**src/rtl/sr_sched_pkg.sv**
```systemverilog
// Shared definitions for the SR latch write sequencer: state encoding,
// operation codes and constant-evaluable sizing helpers.
package sr_sched_pkg;

  localparam logic [2:0] ST_IDLE  = 3'd0;
  localparam logic [2:0] ST_SETUP = 3'd1;
  localparam logic [2:0] ST_PULSE = 3'd2;
  localparam logic [2:0] ST_HOLD  = 3'd3;
  localparam logic [2:0] ST_DONE  = 3'd4;

  typedef enum logic [2:0] {
    IDLE  = ST_IDLE,
    SETUP = ST_SETUP,
    PULSE = ST_PULSE,
    HOLD  = ST_HOLD,
    DONE  = ST_DONE
  } state_t;

  localparam logic OP_SET = 1'b1;
  localparam logic OP_CLR = 1'b0;

  function automatic int clog2(input int v);
    int r;
    r = 0;
    for (int i = 0; i < 31; i++)
      if ((1 << i) < v) r = i + 1;
    return r;
  endfunction

  function automatic int imax(input int a, input int b);
    return (a > b) ? a : b;
  endfunction

endpackage

```
**src/rtl/sr_latch_scheduler_if.sv**
```systemverilog
// Requester-side bundle: per-requester request/op/index in, grant/ack/status out.
interface sr_latch_scheduler_if #(
  parameter int N_REQ = 4,
  parameter int IW    = 3
);
  logic [N_REQ-1:0]    req;
  logic [N_REQ-1:0]    op;
  logic [N_REQ*IW-1:0] idx;
  logic [N_REQ-1:0]    gnt;
  logic [N_REQ-1:0]    ack;
  logic                err;
  logic                busy;

  modport master (output req, op, idx, input gnt, ack, err, busy);
  modport slave  (input req, op, idx, output gnt, ack, err, busy);
endinterface

```
**src/rtl/rr_arbiter.sv**
```systemverilog
// Combinational round-robin picker: the search starts one past last_grant,
// done by rotating the request vector, isolating the lowest bit, rotating back.
module rr_arbiter #(
  parameter int N_REQ = 4,
  parameter int LW    = 2
) (
  input  logic [N_REQ-1:0] req,
  input  logic [LW-1:0]    last_grant,
  output logic [N_REQ-1:0] grant
);
  logic [LW:0]        sh;
  logic [2*N_REQ-1:0] dbl, back;
  logic [N_REQ-1:0]   rot, pick;

  always_comb begin
    sh    = {1'b0, last_grant} + 1'b1;
    dbl   = {req, req} >> sh;
    rot   = dbl[N_REQ-1:0];
    pick  = rot & (~rot + 1'b1);
    back  = {{N_REQ{1'b0}}, pick} << sh;
    grant = back[N_REQ-1:0] | back[2*N_REQ-1:N_REQ];
  end
endmodule

```
**src/rtl/sr_latch_scheduler.sv**
```systemverilog
// Shares a bank of gated SR latches among requesters: each write is
// S/R setup, gate pulse, S/R hold, then a readback-checked acknowledge.
module sr_latch_scheduler
  import sr_sched_pkg::*;
#(
  parameter int N_REQ     = 4,
  parameter int N_LATCH   = 8,
  parameter int SETUP_CYC = 1,
  parameter int PULSE_CYC = 2,
  parameter int HOLD_CYC  = 1
) (
  input  logic               clk,
  input  logic               rst_n,
  sr_latch_scheduler_if.slave bus,
  output logic [N_LATCH-1:0] latch_s,
  output logic [N_LATCH-1:0] latch_r,
  output logic [N_LATCH-1:0] latch_en,
  input  logic [N_LATCH-1:0] latch_q
);
  localparam int IW   = (clog2(N_LATCH) > 1) ? clog2(N_LATCH) : 1;
  localparam int LW   = (clog2(N_REQ) > 1) ? clog2(N_REQ) : 1;
  localparam int MAXC = imax(imax(SETUP_CYC, PULSE_CYC), HOLD_CYC);
  localparam int CW   = (clog2(MAXC + 1) > 1) ? clog2(MAXC + 1) : 1;

  state_t             state, state_n;
  logic [CW-1:0]      cnt, cnt_n;
  logic [LW-1:0]      last_grant, last_grant_n, gnt_num;
  logic               cur_op, cur_op_n, cur_oor, cur_oor_n;
  logic [IW-1:0]      cur_idx, cur_idx_n;
  logic [N_REQ-1:0]   gnt_r, gnt_n, ack_r, ack_n, arb_gnt;
  logic [N_LATCH-1:0] s_n, r_n, en_n, win_sel, cur_sel;
  logic               win_op, win_oor, q_cur;
  logic [IW-1:0]      win_idx;

  rr_arbiter #(.N_REQ(N_REQ), .LW(LW)) u_arb (
    .req       (bus.req),
    .last_grant(last_grant),
    .grant     (arb_gnt)
  );

  always_comb begin
    win_op  = 1'b0;
    win_idx = '0;
    gnt_num = '0;
    for (int i = 0; i < N_REQ; i++) begin
      if (arb_gnt[i]) begin
        win_op  = bus.op[i];
        win_idx = bus.idx[i*IW +: IW];
      end
      if (gnt_r[i]) gnt_num = LW'(i);
    end
  end

  // Decoded selects keep every latch-side bit a plain register with no
  // variable-index write; an out-of-range index decodes to no latch at all.
  always_comb begin
    win_sel = '0;
    cur_sel = '0;
    for (int i = 0; i < N_LATCH; i++) begin
      win_sel[i] = (win_idx == IW'(i));
      cur_sel[i] = (cur_idx == IW'(i));
    end
  end

  assign win_oor = 32'(win_idx) >= 32'(N_LATCH);
  assign q_cur   = |(latch_q & cur_sel);

  always_ff @(posedge clk or negedge rst_n) begin
    if (!rst_n) begin
      state      <= IDLE;
      cnt        <= '0;
      last_grant <= LW'(N_REQ - 1);
      cur_op     <= 1'b0;
      cur_idx    <= '0;
      cur_oor    <= 1'b0;
      gnt_r      <= '0;
      ack_r      <= '0;
      latch_s    <= '0;
      latch_r    <= '0;
      latch_en   <= '0;
    end else begin
      state      <= state_n;
      cnt        <= cnt_n;
      last_grant <= last_grant_n;
      cur_op     <= cur_op_n;
      cur_idx    <= cur_idx_n;
      cur_oor    <= cur_oor_n;
      gnt_r      <= gnt_n;
      ack_r      <= ack_n;
      latch_s    <= s_n;
      latch_r    <= r_n;
      latch_en   <= en_n;
    end
  end

  always_comb begin
    state_n      = state;
    cnt_n        = cnt;
    last_grant_n = last_grant;
    cur_op_n     = cur_op;
    cur_idx_n    = cur_idx;
    cur_oor_n    = cur_oor;
    gnt_n        = gnt_r;
    ack_n        = '0;
    s_n          = latch_s;
    r_n          = latch_r;
    en_n         = '0;
    unique case (state)
      IDLE: if (|bus.req) begin
        gnt_n     = arb_gnt;
        cur_op_n  = win_op;
        cur_idx_n = win_idx;
        cur_oor_n = win_oor;
        if (win_oor) begin
          state_n = DONE;
          ack_n   = arb_gnt;
        end else begin
          state_n = SETUP;
          cnt_n   = CW'(SETUP_CYC - 1);
          s_n     = (win_op == OP_SET) ? win_sel : '0;
          r_n     = (win_op == OP_CLR) ? win_sel : '0;
        end
      end
      SETUP: if (cnt == '0) begin
        state_n = PULSE;
        cnt_n   = CW'(PULSE_CYC - 1);
        en_n    = cur_sel;
      end else cnt_n = cnt - 1'b1;
      PULSE: if (cnt == '0) begin
        state_n = HOLD;
        cnt_n   = CW'(HOLD_CYC - 1);
      end else begin
        cnt_n = cnt - 1'b1;
        en_n  = cur_sel;
      end
      // S/R only drop on the way into DONE, HOLD_CYC cycles after the gate fell.
      HOLD: if (cnt == '0) begin
        state_n = DONE;
        cnt_n   = '0;
        ack_n   = gnt_r;
        s_n     = '0;
        r_n     = '0;
      end else cnt_n = cnt - 1'b1;
      DONE: begin
        state_n      = IDLE;
        gnt_n        = '0;
        last_grant_n = gnt_num;
      end
      default: state_n = IDLE;
    endcase
  end

  // Readback is taken straight from Q during DONE so it reflects the settled latch.
  assign bus.gnt  = gnt_r;
  assign bus.ack  = ack_r;
  assign bus.busy = (state != IDLE);
  assign bus.err  = (|ack_r) & (cur_oor | (q_cur != cur_op));

endmodule

```
**src/flat_wrapper.sv**
```systemverilog
// flat-port wrapper written by rule: the top's interface ports become plain ports
module sr_latch_scheduler_flat import sr_sched_pkg::*;
#(
  parameter int N_REQ     = 4,
  parameter int N_LATCH   = 8,
  parameter int SETUP_CYC = 1,
  parameter int PULSE_CYC = 2,
  parameter int HOLD_CYC  = 1
)
  (clk, rst_n, latch_s, latch_r, latch_en, latch_q, bus_req, bus_op, bus_idx, bus_gnt, bus_ack, bus_err, bus_busy);
  sr_latch_scheduler_if #(.N_REQ(N_REQ)) bus_i ();
  input  logic clk;
  input  logic rst_n;
  output logic [N_LATCH-1:0] latch_s;
  output logic [N_LATCH-1:0] latch_r;
  output logic [N_LATCH-1:0] latch_en;
  input  logic [N_LATCH-1:0] latch_q;
  input wire logic [$bits(bus_i.req)-1:0] bus_req;
  input wire logic [$bits(bus_i.op)-1:0] bus_op;
  input wire logic [$bits(bus_i.idx)-1:0] bus_idx;
  output wire logic [$bits(bus_i.gnt)-1:0] bus_gnt;
  output wire logic [$bits(bus_i.ack)-1:0] bus_ack;
  output wire logic [$bits(bus_i.err)-1:0] bus_err;
  output wire logic [$bits(bus_i.busy)-1:0] bus_busy;
  assign bus_i.req = bus_req;
  assign bus_i.op = bus_op;
  assign bus_i.idx = bus_idx;
  assign bus_gnt = bus_i.gnt;
  assign bus_ack = bus_i.ack;
  assign bus_err = bus_i.err;
  assign bus_busy = bus_i.busy;
  sr_latch_scheduler #(.N_REQ(N_REQ), .N_LATCH(N_LATCH), .SETUP_CYC(SETUP_CYC), .PULSE_CYC(PULSE_CYC), .HOLD_CYC(HOLD_CYC)) u_core (.clk(clk), .rst_n(rst_n), .bus(bus_i), .latch_s(latch_s), .latch_r(latch_r), .latch_en(latch_en), .latch_q(latch_q));
endmodule
```
**config.mk**
```make
export PLATFORM = ihp-sg13g2
export DESIGN_NAME = sr_latch_scheduler_flat
export DESIGN_NICKNAME = d
export VERILOG_FILES = /design/src/rtl/sr_sched_pkg.sv /design/src/rtl/sr_latch_scheduler_if.sv /design/src/rtl/rr_arbiter.sv /design/src/rtl/sr_latch_scheduler.sv /design/src/flat_wrapper.sv
export SDC_FILE = /design/constraint.sdc
export NUM_CORES = 1
export LEC_CHECK = 0
export ABC_AREA = 0
export BUFFER_PORTS_ARGS = -buffer_cell sg13g2_buf_2
export CORE_MARGIN = 22
export CORE_UTILIZATION = 53
export CTS_CLUSTER_DIAMETER = 60
export DETAILED_ROUTE_END_ITERATION = 8
export GPL_TIMING_DRIVEN = 0
export PLACE_DENSITY = 0.87
export SLEW_MARGIN = 15
export SYNTH_ARGS = -nofsm -noshare
export SYNTH_HDL_FRONTEND = slang
export SYNTH_HIERARCHICAL = 1
export SYNTH_SLANG_ARGS = --single-unit
```
**constraint.sdc**
```tcl
create_clock -name clk -period 1.7 [get_ports clk]
set_input_delay 0.34 -clock clk [delete_from_list [all_inputs] [get_ports clk]]
set_output_delay 0.34 -clock clk [all_outputs]
set_load 0.01 [all_outputs]
```
==> results of run 1 <==
[sequential cells by signal, indices dropped and copies added, names as in the netlist]
signal / flops
u_core/latch_r: 8
u_core/cur_idx: 3
u_core/bus.gnt: 4
u_core/state: 3
u_core/latch_s: 8
u_core/cnt: 2
u_core/last_grant: 2
u_core/cur_op: 1
u_core/bus.ack: 4
u_core/latch_en: 8
[per-layer routing]
metal / vias to the layer above / global-route usage / wire [um]
Metal2: 834 / 0.176 / 4390
Metal5: - / 0 / 0
Metal4: 0 / 0.00218 / 181
Metal1: 971 / - / -
Metal3: 41 / 0.102 / 3650
[kinds of logic (layout without fill, tap and decap cells)]
logic type / Yosys count / in the layout / share of synthesized area
simple gates: 83 / 83 / 0.208
compound gates: 62 / 62 / 0.175
flops: 43 / 43 / 0.540
buf+inv: 23 / 116 / 0.0395
mux: 5 / 5 / 0.0335
xor+xnor: 1 / 1 / 0.00372
[Yosys cell counts, drive strengths merged]
| cell type | count |
|---|---|
| a21oi | 14 |
| nor3 | 7 |
| a21o | 22 |
| o21ai | 18 |
| or3 | 1 |
| buf | 6 |
| xnor2 | 1 |
| mux4 | 2 |
| nor4 | 2 |
| mux2 | 3 |
| or2 | 4 |
| dfrbpq | 43 |
| nand2 | 14 |
| nand3 | 3 |
| nor2 | 9 |
| and2 | 7 |
| inv | 17 |
| nor2b | 25 |
| nand2b | 3 |
| a221oi | 4 |
| a22oi | 4 |
| nand3b | 4 |
| and3 | 4 |
[stage by stage]
step / std cells / TNS (ns) / area (um2)
global placement: 280 / -0.383 / 4470
detailed placement: 294 / -1.87 / 4570
floorplan: 217 / 0 / 3900
finish: 310 / 0 / 4770
global route: 310 / -0.0303 / 4770
CTS: 308 / -0.284 / 4730
[critical path: cells and delay by family (launching register included)]
kind,cells,cell delay [ns]
compound gates,6,0.76
buf+inv,3,0.33
simple gates,1,0.17
flops,1,0.20
[final timing paths]
kind	startpoint	endpoint	cells past startpoint	slack [ns]
worst max-delay path	u_core/last_grant[1]$_DFFE_PN1P_	u_core/latch_s[1]$_DFFE_PN0P_	10	0.11
worst min-delay path	u_core/cnt[1]$_DFFE_PN0P_	u_core/cnt[1]$_DFFE_PN0P_	2	0.30
worst max register to register	u_core/last_grant[1]$_DFFE_PN1P_	u_core/latch_s[1]$_DFFE_PN0P_	10	0.11
worst min register to register	u_core/cnt[1]$_DFFE_PN0P_	u_core/cnt[1]$_DFFE_PN0P_	2	0.30
max in group asynchronous	rst_n	u_core/bus.ack[1]$_DFF_PN0_	3	0.85
min in group asynchronous	rst_n	u_core/state[1]$_DFFE_PN0P_	1	0.31
[where the power goes]
part / switching (mW) / internal [mW]
Clock: 0.226 / 0.203
Combinational: 0.671 / 0.613
Sequential: 0.137 / 1.78
[what timing repair did]
action | 4_1_cts | 5_1_grt
setup buffers | 0 | 2
gates resized for setup | 0 | 9
hold buffers | 0 | 0
setup endpoints to repair | 9 | 16
pin swaps | 0 | 2
[cell type report]
| cell class | count | area share |
|---|---|---|
| clock buffer | 9 | 0.0274 |
| timing repair buffer | 79 | 0.145 |
| buffer | 6 | 0.0129 |
| inverter | 17 | 0.0198 |
| clock inverter | 5 | 0.00571 |
| sequential | 43 | 0.442 |
| multi-input combinational | 151 | 0.347 |
==> flow_metrics.py, run 1 <==
metrics = {
    "global_routing": {
        "grt_pass1_vias": 1852,
        "grt_max_degree": 9,
        "grt_antenna_before_repair": 0,
        "grt_pass1_wl_um": 12600,
        "grt-ovfl-total": 0,
        "grt_usage": 0.0675,
    },
    "worst_setup_path": {
        "end_kind": "flip-flop",
        "start_kind": "flip-flop",
        "worstSetupPathType": "flip-flop to flip-flop",
        "crit_path_max_incr_delay_ns": 0.20,
        "path_cells": "inv_2, a21o_1, a221oi_1, buf_1, buf_2, a21oi_1, a221oi_1, a21o_2, nor2b_2, a21o_1",
        "slowest_stage": "dfrbpq_1",
        "critPathRequiredTime_ns": 1.81,
        "cp_max_fo": 8,
        "crit_arrival_ns": 1.70,
    },
    "synth": {
        "synth_area_leaders": "dfrbpq_1 (54%), a21o_1 (7.2%), o21ai_1 (4.2%)",
        "yosysTopAreaCell": "dfrbpq_1",
        "synth_area_um2": 3900,
        "seq_area_frac_synth": 0.540,
        "synth_warnings": 5,
        "ys_ff_latch": 43,
        "syn_inst": 217,
        "synth.avg_cell_area_um2": 18.0,
        "synth_cell_types": 30,
        "synth_top_area_frac": 0.540,
        "syn-num-nets": 247,
    },
    "timing": {
        "finalCritPeriodShare": 0.937,
        "skew_ns": 0.00700,
        "fin_crit_ns": 1.59,
        "worstMarginPinSlew_ns": 0.261,
        "drv_fanout": 0,
        "setup_viol": 0,
        "hold_viol": 0,
        "max_freq_mhz": 628,
        "whs_ns": 0.299,
        "slew_viol_final": 0,
        "relSlewSlack": 0.896,
        "fin_ws_ns": 0.107,
    },
    "cts": {
        "path_clk_slew_ns": 0.05,
        "h-tree-depth": 3,
        "clk_root_buffer_cell": "buf_4",
        "cts.sinks": 43,
        "numCtsBuffers": 9,
        "clk_path_buf_depth": 2,
        "clk_latency_ns": 0.23,
        "tritoncts": "done",
    },
    "die": {
        "pin_count": 64,
        "die_h_um": 130,
        "rows": 22,
        "start_util": 0.549,
        "die_w_um": 130,
        "dieArea_um2": 16800,
        "tap_cells": 0,
        "coreArea_um2": 7110,
    },
    "final_layout": {
        "multiInputGateArea_um2": 1660,
        "fillers": 357,
        "drive_above_1_share": 0.323,
        "fin_nets": 337,
        "most-common-layout-cells": "buf_2 (66), dfrbpq_1 (43), inv_1 (21)",
        "n_antenna_cell": 0,
        "final_util": 0.671,
        "layout_commonest_cell": "buf_2",
        "syn_to_final_growth_pct": 22.2,
        "seqCellArea_um2": 2110,
    },
    "placement": {
        "io_buffers": 63,
        "gp_congestion": 0.577,
        "pre_cts_ws_ns": -0.154,
        "dp_hpwl_um": 6390,
    },
    "pwr": {
        "power_leakage_nw": 172,
        "power_density_nw_per_um2": 761,
        "p_total_mw": 3.63,
        "ir_drop_v": 0.00680,
    },
    "detailed_routing": {
        "drtIter0Drc": 153,
        "remaining_drc_errors": 0,
        "post_drt_via_cell_ratio": 5.95,
        "postRouteAntennaNets": 0,
        "dr_total_vias": 1846,
        "routedWlPerCell_um": 26.5,
        "dr.pass1.iters": 4,
        "drt-total-wl_um": 8230,
    },
    "min_path": {
        "min_path_type": "flip-flop to flip-flop",
    },
    "flow_run": {
        "cap_violations": 0,
    },
    "run_status": {
        "status": "finished, final reports clean",
    },
}
Power figures use the tool's default switching activity.
==> run 2: changes to the inputs <==
--- a/config.mk
+++ b/config.mk
@@ -6,7 +6,7 @@
 export NUM_CORES = 1
 export LEC_CHECK = 0
 export ABC_AREA = 0
-export BUFFER_PORTS_ARGS = -buffer_cell sg13g2_buf_2
+export BUFFER_PORTS_ARGS = -buffer_cell sg13g2_buf_4
 export CORE_MARGIN = 22
 export CORE_UTILIZATION = 53
 export CTS_CLUSTER_DIAMETER = 60
==> run 2 against run 1 <==
Clock skew is 0.00099 ns lower. Combinational power is 8% higher. Die area stayed put. Final cell count is 0.32% higher. Non-clock buffer count is 1 higher. First-iteration DRC count is 44% lower. Register-to-register slack hardly changed. Clock power is 0.9% lower. Critical path depth is 4 lower. Power is 2.8% higher. Flip-flop and latch count stayed put. Critical endpoint is now bus_err.
==> flow_metrics.py, run 2 (same netlist as run 1, synthesis figures left out) <==
metrics = {
    "worst_setup_path": {
        "crit_arrival_ns": 1.25,
        "cp_max_fo": 7,
        "r2r_slack_ns": 0.12,
        "worstSetupPathType": "flip-flop to primary output",
        "r2r_cells": 10,
        "critPathTopFamily": "multiplexers",
        "end_kind": "primary output",
        "r2r_end": "u_core/latch_s[1]$_DFFE_PN0P_",
        "start_kind": "flip-flop",
        "rr_startpoint": "u_core/last_grant[1]$_DFFE_PN1P_",
        "crit_buf_inv": 2,
        "path_cells": "buf_1, mux4_1, mux2_1, xnor2_1, nor2_1, buf_4",
        "critPathRequiredTime_ns": 1.36,
        "slowest_stage": "mux4_1",
        "crit_path_max_incr_delay_ns": 0.28,
    },
    "timing": {
        "fin_crit_ns": 1.59,
        "finalCritPeriodShare": 0.937,
        "hold_viol": 0,
        "worstMarginPinSlew_ns": 0.245,
        "max_freq_mhz": 628,
        "drv_fanout": 0,
        "whs_ns": 0.299,
        "slew_viol_final": 0,
        "setup_viol": 0,
        "fin_ws_ns": 0.107,
        "skew_ns": 0.00601,
        "relSlewSlack": 0.902,
    },
    "detailed_routing": {
        "dr.pass1.iters": 4,
        "drtIter0Drc": 86,
        "dr_total_vias": 1819,
        "postRouteAntennaNets": 0,
        "remaining_drc_errors": 0,
        "metal3_length_um": 3640,
        "drt-total-wl_um": 8140,
        "post_drt_via_cell_ratio": 5.85,
        "dr_wl_metal4_um": 197,
        "wl_metal2_um": 4300,
        "routedWlPerCell_um": 26.2,
    },
    "cts": {
        "cts.sinks": 43,
        "clk_latency_ns": 0.22,
        "tritoncts": "done",
        "path_clk_slew_ns": 0.05,
        "clk_path_buf_depth": 2,
        "numCtsBuffers": 9,
        "clk_root_buffer_cell": "buf_4",
        "holdBufCountCts": 0,
        "h-tree-depth": 3,
    },
    "min_path": {
        "min_path_type": "primary input to asynchronous set/reset pin",
    },
    "die": {
        "coreArea_um2": 7110,
        "start_util": 0.549,
        "die_w_um": 130,
        "dieArea_um2": 16800,
        "pin_count": 64,
        "die_h_um": 130,
        "tap_cells": 0,
        "rows": 22,
    },
    "global_routing": {
        "grt_usage": 0.0682,
        "grt_pass1_vias": 1909,
        "grt_antenna_before_repair": 0,
        "grt_max_degree": 9,
        "grt-ovfl-total": 0,
        "grt_pass1_wl_um": 12900,
    },
    "pwr": {
        "power_density_nw_per_um2": 729,
        "p_total_mw": 3.73,
        "ir_drop_v": 0.00692,
        "power_leakage_nw": 160,
    },
    "final_layout": {
        "fin_nets": 338,
        "layout_commonest_cell": "buf_4",
        "syn_to_final_growth_pct": 31.2,
        "n_antenna_cell": 0,
        "fin_area_um2": 5120,
        "biggestRegsByFlops": "u_core/latch_en (8), u_core/latch_r (8), u_core/latch_s (8)",
        "drive_above_1_share": 0.322,
        "most-common-layout-cells": "buf_4 (72), dfrbpq_1 (43), inv_1 (21)",
    },
    "run_status": {
        "status": "finished, final reports clean",
    },
    "placement": {
        "pre_cts_ws_ns": -0.120,
        "dp_hpwl_um": 6320,
        "io_buffers": 63,
        "gp_congestion": 0.585,
        "dpl-instance-area_um2": 4920,
    },
    "flow_run": {
        "cap_violations": 0,
    },
}
[run 2: final cells by class]
| type | count | area (um2) |
|---|---|---|
| sequential | 43 | 2110 |
| fill | 337 | 1990 |
| multi-input combinational | 151 | 1650 |
| timing repair buffer | 80 | 1040 |
| clock buffer | 9 | 131 |
| inverter | 17 | 94.3 |
| buffer | 6 | 63.5 |
| clock inverter | 5 | 27.2 |
[run 2: stage by stage]
stage                     instances  utilization  TNS (ns)
after floorplan                 217            -         0
after global placement          280        0.678    -0.191
after detailed placement        294        0.692     -1.32
after CTS                       308        0.715         0
after global routing            311        0.720    -0.268
final                           311        0.720         0
[run 2: timing repair]
item,in CTS,in global routing
pin swaps,0,1
setup buffers,0,3
endpoints found under the hold margin,0,0
endpoints found under the setup margin,5,16
resized for setup,2,7
[run 2: worst max path at each step]
| stage | startpoint | to | slack, ns | depth (start not counted) |
|---|---|---|---|---|
| 2_1_floorplan | bus_req[2] | u_core/latch_s[2]$_DFFE_PN0P_ | 0.25 | 8 |
| 3_3_place_gp | bus_req[2] | u_core/latch_s[5]$_DFFE_PN0P_ | -0.03 | 9 |
| 3_5_place_dp | bus_req[3] | u_core/latch_r[4]$_DFFE_PN0P_ | -0.12 | 10 |
| 4_1_cts | u_core/last_grant[1]$_DFFE_PN1P_ | u_core/latch_s[1]$_DFFE_PN0P_ | 0.01 | 10 |
| 5_1_grt | u_core/last_grant[1]$_DFFE_PN1P_ | u_core/latch_s[1]$_DFFE_PN0P_ | -0.04 | 10 |
| 6_report | u_core/cur_idx[0]$_DFFE_PN0P_ | bus_err | 0.11 | 6 |
[run 2: power breakdown]
part	switching [mW]	internal (mW)
combinational	0.672	0.711
clock	0.222	0.203
sequential	0.142	1.78
total	1.04	2.69
[run 2: layer usage]
metal   GRT usage  up-vias  part of all wire
Metal2      0.173      803              0.53
Metal1          -      971                 -
Metal5          0        -                 0
Metal3      0.108       45              0.45
Metal4          0        0             0.024
